==> config.mk <==
export PLATFORM = asap7
export DESIGN_NAME = encoder_16_to_4_seq
export DESIGN_NICKNAME = d
export VERILOG_FILES = /design/src/rtl/encoder_16_to_4_seq.sv
export SDC_FILE = /design/constraint.sdc
export NUM_CORES = 1
export LEC_CHECK = 0
export BUFFER_PORTS_ARGS = -buffer_cell BUFx3_ASAP7_75t_R
export CAP_MARGIN = 20
export CORE_ASPECT_RATIO = 2
export CORE_UTILIZATION = 49
export CORNER = WC
export CTS_CLUSTER_SIZE = 30
export DETAILED_ROUTE_END_ITERATION = 8
export PLACE_DENSITY_LB_ADDON = 0.3
export SLEW_MARGIN = 20
export SYNTH_ARGS = -nofsm -noshare
export SYNTH_HDL_FRONTEND = slang
export SYNTH_SLANG_ARGS = --single-unit
export TNS_END_PERCENT = 5
==> constraint.sdc <==
# times in ps, capacitances in fF
create_clock -name clk -period 780 [get_ports clk]
set_input_delay 0 -clock clk [delete_from_list [all_inputs] [get_ports clk]]
set_output_delay 0 -clock clk [all_outputs]
set_load 0.5 [all_outputs]
==> src/rtl/encoder_16_to_4_seq.sv <==
// Sequential 16-to-4 priority encoder. Rising edges on D become pending requests,
// and the highest pending index is presented on Y with a VALID/ACK handshake.
module encoder_16_to_4_seq (
  input  logic        clk,
  input  logic        rst,
  input  logic [15:0] D,
  input  logic        EN,
  input  logic        CLR,
  input  logic        ACK,
  output logic [3:0]  Y,
  output logic        VALID,
  output logic [15:0] PEND,
  output logic        ERR
);

  typedef enum logic {IDLE, HOLD} state_t;

  state_t      state_q, state_d;
  logic [3:0]  y_q, y_d;
  logic [15:0] pend_q, pend_d;
  logic        err_q, err_d;
  logic [15:0] dq_q;

  logic [15:0] rise;
  logic [15:0] merged;
  logic [15:0] cand;
  logic [3:0]  topIdx;
  logic        issue;

  always_ff @(posedge clk) begin
    if (rst) begin
      state_q <= IDLE;
      y_q     <= '0;
      pend_q  <= '0;
      err_q   <= '0;
      dq_q    <= '0;
    end else begin
      state_q <= state_d;
      y_q     <= y_d;
      pend_q  <= pend_d;
      err_q   <= err_d;
      dq_q    <= D;
    end
  end

  // A rise on the code still being presented (and not taken this edge) folds into it.
  always_comb begin
    rise   = D & ~dq_q;
    merged = '0;
    if (state_q == HOLD && !ACK) merged = 16'(1) << y_q;
    cand   = CLR ? '0 : (pend_q | (rise & ~merged));
    topIdx = '0;
    for (int i = 0; i < 16; i++) begin
      if (cand[i]) topIdx = 4'(i);
    end
    issue = EN && (|cand) && (state_q == IDLE || ACK);
  end

  always_comb begin
    state_d = state_q;
    y_d     = y_q;
    pend_d  = cand;
    err_d   = CLR ? 1'b0 : (err_q | (|(rise & pend_q)) | (|(rise & merged)));
    case (state_q)
      IDLE: begin
        if (issue) begin
          state_d = HOLD;
          y_d     = topIdx;
          pend_d  = cand & ~(16'(1) << topIdx);
        end
      end
      HOLD: begin
        if (ACK) begin
          if (issue) begin
            y_d    = topIdx;
            pend_d = cand & ~(16'(1) << topIdx);
          end else begin
            state_d = IDLE;
          end
        end
      end
      default: state_d = IDLE;
    endcase
  end

  assign Y     = y_q;
  assign VALID = (state_q == HOLD);
  assign PEND  = pend_q;
  assign ERR   = err_q;

endmodule

==> flow_summary.ini, run 1 <==
[placement]
io_buffer_count = 42
hpwl_um = 731
pre_cts_slack_ps = 182
gp_congestion = 0.613

[power]
p_sw_share_pct = 28.6
seq_power_share_pct = 38.1
power_switching_uw = 38.5
vdd_drop_max_uv = 1000
combinationalPowerShare_pct = 27.7
power.internal_uw = 95.3
power_leakage_uw = 0.542
p_clk_share_pct = 34.2
powerDensity_nw_per_um2 = 2890

[final_layout]
antenna_cells = 0
postLayoutCoreUtil_pct = 65.2
nNetsFinal = 392
drive_gt1_share_pct = 50.0
area_growth_pct = 28.5

[sta]
setup_viol = 0
worst_slack_ps = 164
setup-tns-final_ps = 0
fmax_mhz = 1620
rsz0062_at_grt = no
final.min_clock_period_ps = 616
skew_ps = 5.45
hold_viol = 0
slew_violations = 0
layout_worst_path_cycle_share_pct = 79.0
tightest_slew_ps = 175
max-slew-margin-rel_pct = 45.2

[clocking]
cts_htree_levels = 2
clock_path_buffers = 2
clock_latency_ps = 83
cts_tree = done
postCtsSetupRepairBufs = 0
path_clk_slew_ps = 38
clock-sinks = 38
cts_buffers = 5
cts_resized = 0
root_buffer = BUFx4

[yosys]
seq_area_frac_synth_pct = 30.7
ys_ff_latch = 38
yosys_warnings = 1
ys_types = 40
synth_nets = 299
syn_area_sq_um = 36.1
syn_inst = 278
synth_area_per_cell_sq_um = 0.130
async_reset_ff_share_pct = 0
synth_ff_type = DFFHQNx1

[die]
die_area_sq_um = 114
fp.dieH_um = 14.1
ios = 43
fp.coreArea_sq_um = 71.2
die_w_um = 8.07
start_util_pct = 50.8
row_count = 44

[route]
vias = 3133
drtIter0Drc = 57
routed_via_density = 6.81
wl_um = 951
ant_nets = 0
drt-wirelength-per-cell_um = 2.07
drc = 0
drtPass1Iterations = 4

[worst_setup_path]
crit_path_end_kind = flop
r2r_slack_ps = 164
r2r_end = PEND[8]
cp_max_fo = 13
critPathArrivalTime_ps = 679
r2r-start = Y[0]
worst-r2r-cell-count = 6
required_ps = 843
crit_path_start_kind = flop
critPathKind = flop to flop

[status]
status = completed

[hold_path]
holdPathStages = 5
hp-start = D[5]
hold_path_class = input pin to flop
whs_endpoint = ERR

[global_routing]
grtUsageTotal_pct = 10.5
grt_max_degree = 30
grt_pass1_wl_um = 1460
grt_overflow_total = 0
grt_pass1_vias = 3030

[run]
maxCapViolCount = 0
## per-layer routing
metal	GRT usage (%)	share of wire (%)	routed length (um)
M2	16.8	29	277
M3	26.5	59	563
M4	1.79	5.9	56
M5	5.00	5.7	54
M6	0	0	0
M7	0	0	0
## cell usage in the layout (no fill, tap or decap), types with 7 or more instances in the layout
master,count
AND2x2,29
AND3x1,15
AO21x1,7
AOI21x1,13
BUFx2,58
BUFx3,42
DFFHQNx1,38
INVx1,23
NAND2x1,32
NOR2x1,10
OA31x2,9
OR3x1,11
## synthesized netlist by cell type, types with 5 or more instances
cell type | instances | area, sq um
AOI21x1 | 13 | 1.52
OR2x2 | 5 | 0.437
OA31x2 | 9 | 1.97
BUFx6f | 8 | 1.17
OA21x2 | 6 | 0.612
NOR2x1 | 10 | 0.875
AO221x2 | 5 | 0.802
DFFHQNx1 | 38 | 11.1
AOI22x1 | 5 | 0.729
AO221x1 | 5 | 0.729
AO21x1 | 7 | 0.612
INVx1 | 23 | 1.01
OA211x2 | 6 | 0.700
AND3x1 | 15 | 1.31
BUFx2 | 5 | 0.365
OR3x1 | 11 | 0.962
AND2x2 | 29 | 2.54
NAND2x1 | 32 | 2.80
## through the flow
step | area (sq um) | hold slack [ps] | cells | power [uW]
final | 46.5 | 16.9 | 460 | 134
after global routing | 46.5 | 16.2 | 460 | 137
after CTS | 46.5 | 15.6 | 460 | 134
after detailed placement | 40.9 | 36.8 | 396 | 85.7
after floorplan | 36.1 | 10.9 | 278 | 79.2
after global placement | 40.9 | 36.5 | 396 | 85.4
## sequential cells by signal (all words and copies together) (netlist names)
signal,count
VALID,1
Y,4
PEND,16
ERR,1
dq_q,16
## worst max-delay path: stages (launching register included)
cell      delay [ps]
DFFHQNx1         156
INVx1             98
OR5x1             90
AO22x1            61
AO221x1           63
NAND2x1           60
OA31x2            64
## logic make-up (layout without fill, tap and decap cells)
| family | count (synthesis) | in the layout | synth area share (%) |
|---|---|---|---|
| and+or+nand+nor | 123 | 123 | 31.5 |
| buffers and inverters | 40 | 134 | 7.75 |
| DFF | 38 | 38 | 30.7 |
| AOI/OAI and AO/OA | 77 | 77 | 30.1 |
## layout make-up
class                   instances  area, sq um
flip-flops and latches         38         11.1
inverters                      26         1.18
well taps                      88         2.57
clock inverters                 1       0.0729
clock buffers                   7         1.39
repair buffers                100         7.90
multi-input cells             200         22.3
fillers                       389         24.8
## worst max-delay path by stage
stage,startpoint,to,slack [ps],cells past startpoint
final,Y[0],PEND[8],164,6
after global routing,Y[0],PEND[8],157,6
after CTS,Y[0],PEND[8],177,6
after detailed placement,Y[0],PEND[5],182,6
after global placement,Y[0],PEND[5],192,6
after floorplan,Y[3],PEND[10],238,8
## what timing repair did
item,4_1_cts,5_1_grt
hold buffers,56,0
setup endpoints to repair,0,0
hold endpoints to repair,26,0
## power by group through the flow
| stage | clock (uW) | sequential [uW] | combinational [uW] |
|---|---|---|---|
| after floorplan | 0 | 51.7 | 27.5 |
| after global placement | 0 | 52.7 | 32.7 |
| after detailed placement | 0 | 52.7 | 32.9 |
| after CTS | 45.7 | 51.1 | 36.7 |
| after global routing | 47.2 | 51.3 | 38.5 |
| final | 46.0 | 51.1 | 37.2 |
(Power assumes the default switching activity.)
==> run 2: changes to the inputs <==
--- a/config.mk
+++ b/config.mk
@@ -5,6 +5,7 @@
 export SDC_FILE = /design/constraint.sdc
 export NUM_CORES = 1
 export LEC_CHECK = 0
+export ABC_AREA = 1
 export BUFFER_PORTS_ARGS = -buffer_cell BUFx3_ASAP7_75t_R
 export CAP_MARGIN = 20
 export CORE_ASPECT_RATIO = 2
==> constraint.sdc (replaced) <==
# times in ps, capacitances in fF
create_clock -name clk -period 500 [get_ports clk]
set_input_delay 0 -clock clk [delete_from_list [all_inputs] [get_ports clk]]
set_output_delay 0 -clock clk [all_outputs]
set_load 0.5 [all_outputs]
==> run 2 against run 1 <==
The flow now finishes with violations (setup timing). Clock power is 39% higher. Sequential power is 51% higher. Core utilization is 9.6 points higher. Die area up 2.3%. Synthesized cell count is 14% higher. Clock skew increased by 0.35 ps. Synthesized area increased by 2.9%.
==> flow_summary.ini, run 2 <==
[final_layout]
nNetsFinal = 514
fin_cells = 584
n_fill_cell = 348
final_area_sq_um = 55.5
drive_gt1_share_pct = 51.6
mostFrequentLayoutCell = BUFx2
antenna_cells = 0
multi_input_area_sq_um = 22.9
regArea_sq_um = 11.1
area_growth_pct = 49.2
layout_common_cells = BUFx2 (111), BUFx3 (57), INVx1 (56)

[placement]
io_buffer_count = 42
dp.cells = 504
pre_cts_slack_ps = -64.0
gp_congestion = 0.546
hpwl_um = 776
place_area_sq_um = 47.7

[clocking]
clock_path_buffers = 2
cts_tree = done
path_clk_slew_ps = 37
root_buffer = BUFx4
cts_htree_levels = 2
clock_latency_ps = 83
clock-sinks = 38
cts_buffers = 5

[sta]
worst_slack_ps = -52.6
hold_viol = 0
skew_ps = 5.80
final.min_clock_period_ps = 553
fmax_mhz = 1810
layout_worst_path_cycle_share_pct = 111
rsz0062_at_grt = yes
max-slew-margin-rel_pct = 43.9
slew_violations = 0
tightest_slew_ps = 180
setup_viol = 20

[global_routing]
grt_max_degree = 25
grtUsageTotal_pct = 11.2
grt_pass1_wl_um = 1620
grt_pass1_vias = 3463
grt_overflow_total = 0

[yosys]
syn_area_sq_um = 37.2
yosys_warnings = 1
synth_area_per_cell_sq_um = 0.117
synth_top_cell_area_share_pct = 29.8
synthTopCellsByCount = INVx1 (56), DFFHQNx1 (38), AOI21x1 (31), NAND2x1 (29), AND2x2 (26)
synth_top_cell_by_area = DFFHQNx1
ys_ff_latch = 38
async_reset_ff_share_pct = 0
synthTopCellsByArea = DFFHQNx1 (30%), AOI21x1 (9.7%), NAND2x1 (6.8%)
synth_ff_type = DFFHQNx1
yosysMostFrequentCell = INVx1
synth_nets = 338
seq_area_frac_synth_pct = 29.8
syn_inst = 317
ys_types = 34

[run]
maxCapViolCount = 0

[die]
row_count = 45
ios = 43
fp.dieH_um = 14.3
die_w_um = 8.16
start_util_pct = 50.2
fp.coreArea_sq_um = 74.1
die_area_sq_um = 117

[hold_path]
hold_path_class = input pin to flop

[worst_setup_path]
required_ps = 562
crit_end = Y[3]
crit_path_start_kind = flop
critPathArrivalTime_ps = 615
r2r_end = Y[3]
crit_path_end_kind = flop
critPathMaxStageDelay_ps = 109
worst-r2r-cell-count = 14
r2r_slack_ps = -53
r2r-start = Y[2]
crit_chain = BUFx6f -> NAND3x1 -> INVx1 -> AO21x1 -> AO21x1 -> AND2x2 -> AND2x4 -> INVx3 -> NOR2x2 -> INVx3 -> OAI21x1 -> NOR2x2 -> AND2x4 -> OA21x2
crit_start = Y[2]
critPathKind = flop to flop
cp_max_fo = 8
crit_path_top_delay_cell = DFFHQNx1

[power]
vdd_drop_max_uv = 1350
powerDensity_nw_per_um2 = 3990
power_leakage_uw = 0.726

[route]
drc = 0
vias = 3465
wl_um = 1040
drtPass1Iterations = 4
drt-wirelength-per-cell_um = 1.77
ant_nets = 0
drtIter0Drc = 29
routed_via_density = 5.93

[status]
violations = setup timing
status = finished, violations left
-- run 2: changes by cell type in the layout (fill, tap and decap cells not counted), sizes merged, moves of 9 or more --
cell,previous run,this run
OA31,9,0
OAI21,3,15
NOR2,10,24
AOI21,13,31
BUF,107,186
INV,27,64
AO221,10,0
-- run 2: logic make-up after synthesis --
| group | count (synthesis) | share of synthesized area (%) |
|---|---|---|
| AND/OR/NAND/NOR | 126 | 34.8 |
| flip-flops | 38 | 29.8 |
| AO/OA/AOI/OAI | 79 | 24.6 |
| buffers and inverters | 74 | 10.8 |
-- run 2: area by class of cell --
cell class	instances	area share, %
multi-input cells	206	41.3
well taps	90	4.73
repair buffers	178	26.2
inverters	64	5.52
flip-flops and latches	38	20.0
clock buffers	8	2.29
-- run 2: repair_timing --
action / CTS / global route
hold buffers: 56 / 0
hold endpoints to repair: 26 / 0
setup buffers: 11 / 4
gates resized for setup: 12 / 9
gates cloned: 1 / 0
setup endpoints to repair: 21 / 21
pin swaps: 20 / 18
-- run 2: layer usage --
metal	global-route usage [%]	wire [um]
M2	17.6	272
M5	5.73	66
M7	0	0
M4	1.60	68
M3	28.5	628
M6	0	0
-- run 2: worst max-delay path: cells and delay by family, from the launching register on --
family	cells	cell delay, ps
AOI/OAI and AO/OA	4	133
buffers and inverters	4	93
DFF	1	109
and+or+nand+nor	6	196
-- run 2: power breakdown --
group          leakage, uW  internal, uW  switching [uW]
combinational        0.596          39.3            40.6
sequential           0.106          74.6            2.68
clock               0.0243          39.2            24.6
total                0.726           153            67.9
-- run 2: through the flow --
| stage | util (%) | total power, uW | hold slack, ps | TNS [ps] |
|---|---|---|---|---|
| floorplan | - | 125 | 8.12 | -981 |
| global placement | 64.3 | 146 | 34.8 | -1109 |
| detailed placement | 64.3 | 147 | 36.1 | -1120 |
| CTS | 73.9 | 218 | 2.54 | -767 |
| global route | 74.9 | 226 | 2.68 | -1017 |
| finish | 74.9 | 222 | 2.24 | -736 |
-- run 2: worst min path at each step --
stage	slack, ps	endpoint	startpoint	cells after the start
6_report	2	Y[2]	rst	4
5_1_grt	3	Y[2]	rst	4
4_1_cts	3	Y[2]	rst	4
3_5_place_dp	36	dq_q[11]	D[11]	2
3_3_place_gp	35	dq_q[12]	D[12]	3
2_1_floorplan	8	dq_q[0]	D[0]	2
==> run 3: changes to the inputs <==
--- a/config.mk
+++ b/config.mk
@@ -11,9 +11,10 @@
 export CORE_ASPECT_RATIO = 2
 export CORE_UTILIZATION = 49
 export CORNER = WC
+export CTS_BUF_LIST = BUFx8_ASAP7_75t_R
 export CTS_CLUSTER_SIZE = 30
 export DETAILED_ROUTE_END_ITERATION = 8
-export PLACE_DENSITY_LB_ADDON = 0.3
+export PLACE_DENSITY = 0.82
 export SLEW_MARGIN = 20
 export SYNTH_ARGS = -nofsm -noshare
 export SYNTH_HDL_FRONTEND = slang
==> run 3 against run 2 <==
The flow still finishes with violations (setup timing). Count of clock-buffer cells in the layout shrank 3. Sequential share of layout area grew 0.31 points. Wire length grew 7.9%. Worst hold slack gained 4.0 ps.
==> flow_summary.ini, run 3 (synthesized netlist as in run 2, its figures left out) <==
[power]
vdd_drop_max_uv = 1500
powerDensity_nw_per_um2 = 3940
seq_power_share_pct = 36.0
power.internal_uw = 143
power_leakage_uw = 0.712
power_switching_uw = 71.8
p_sw_share_pct = 33.3
p_clk_share_pct = 26.2
combinationalPowerShare_pct = 37.8

[global_routing]
grtUsageTotal_pct = 11.5
grt_pass1_vias = 3415
grt_max_degree = 24
grt_overflow_total = 0
grt_pass1_wl_um = 1660

[worst_setup_path]
required_ps = 565
crit_path_start_kind = flop
critPathKind = flop to flop
cp_max_fo = 8
crit_path_end_kind = flop
critPathArrivalTime_ps = 630

[sta]
max-slew-margin-rel_pct = 42.7
setup_viol = 22
fmax_mhz = 1770
worst_slack_ps = -65.6
slew_violations = 0
layout_worst_path_cycle_share_pct = 113
setup-tns-final_ps = -1098
skew_ps = 3.42
tightest_slew_ps = 183
rsz0062_at_grt = yes
final.min_clock_period_ps = 566
hold_viol = 0

[placement]
hpwl_um = 782
io_buffer_count = 42
dp.cells = 508
pre_cts_slack_ps = -56.9
gp_congestion = 0.534

[clocking]
clock_path_buffers = 2
clock-sinks = 38
cts_tree = done
path_clk_slew_ps = 26
cts_buffers = 5
clock_latency_ps = 69
root_buffer = BUFx8
cts_htree_levels = 2

[final_layout]
layout_common_cells = BUFx2 (107), INVx1 (55), BUFx3 (49)
drive_gt1_share_pct = 50.2
nNetsFinal = 504
n_fill_cell = 292
area_growth_pct = 46.9
mostFrequentLayoutCell = BUFx2
fin_cells = 574
regArea_sq_um = 11.1
multi_input_area_sq_um = 22.8
antenna_cells = 0

[route]
routed-wl-m4_um = 86
drtPass1Iterations = 4
wl_um = 1120
drt-wirelength-per-cell_um = 1.95
vias = 3579
ant_nets = 0
drt-m2-wl_um = 289
drtIter0Drc = 27
wl_m3_um = 677
routed_via_density = 6.24
drc = 0

[die]
fp.coreArea_sq_um = 74.1
row_count = 45
ios = 43
die_area_sq_um = 117
die_w_um = 8.16
fp.dieH_um = 14.3
start_util_pct = 50.2

[status]
violations = setup timing
status = finished, violations left

[hold_path]
hold_path_class = input pin to flop

[run]
maxCapViolCount = 0
run 3: cell types whose count changed in the layout (fill, tap and decap cells not counted), sizes merged:
cell	delta
INV	+3
BUF	-13
run 3: cell type report:
cell class / count / area share (%)
clock buffer: 5 / 1.60
clock inverter: 3 / 0.453
inverter: 64 / 5.68
multi-input combinational: 206 / 41.7
sequential: 38 / 20.3
tap: 90 / 4.80
timing repair buffer: 168 / 25.5
run 3: power by group through the flow:
stage	clock network (uW)	logic [uW]	registers, uW
floorplan	0	45.0	79.6
detailed placement	0	67.7	79.7
global route	58.2	84.2	77.8
global placement	0	66.9	79.7
finish	56.6	81.4	77.6
CTS	56.0	77.5	77.5
run 3: metrics by stage:
step / hold slack (ps) / utilization (%) / area [sq um] / power [uW]
6_report: 6.24 / 73.7 / 54.7 / 216
4_1_cts: 4.14 / 72.5 / 53.7 / 211
3_3_place_gp: 34.9 / 64.9 / 48.1 / 147
3_5_place_dp: 36.2 / 64.9 / 48.1 / 147
5_1_grt: 6.38 / 73.7 / 54.7 / 220
2_1_floorplan: 8.12 / - / 37.2 / 125
run 3: critical path, stage by stage (launching register included):
cell and delay, ps:
DFFHQNx1 85, BUFx6f 40, NOR2x2 21, AND2x4 33, AO21x1 31, AND2x2 38, NOR2x2 22, NOR2x1 30
NAND2x1 27, OR4x1 68, OAI21x1 36, NOR2x2 36, AND2x4 50, OA21x2 40
run 3: what timing repair did:
item / in CTS / in global routing
setup buffers: 12 / 6
setup endpoints to repair: 20 / 22
pin swaps: 12 / 15
gates resized for setup: 15 / 9
hold buffers: 39 / 0
endpoints found under the hold margin: 22 / 0
cloned: 0 / 1
run 3: path summary, 6_finish.rpt:
path / from / endpoint / slack (ps) / cells after the start
worst max-delay path: Y[1] / Y[3] / -66 / 13
worst min-delay path: rst / VALID / 6 / 3
worst max register to register: Y[1] / Y[3] / -66 / 13
worst min register to register: PEND[0] / PEND[0] / 106 / 2
run 3: layer usage:
metal	global-route usage [%]	part of all wire [%]	vias to the layer above
M1	-	-	1357
M4	1.85	7.7	57
M3	29.3	61	280
M2	18.4	26	1885
M5	5.24	5.6	0
M7	0	0	-
M6	0	0	0
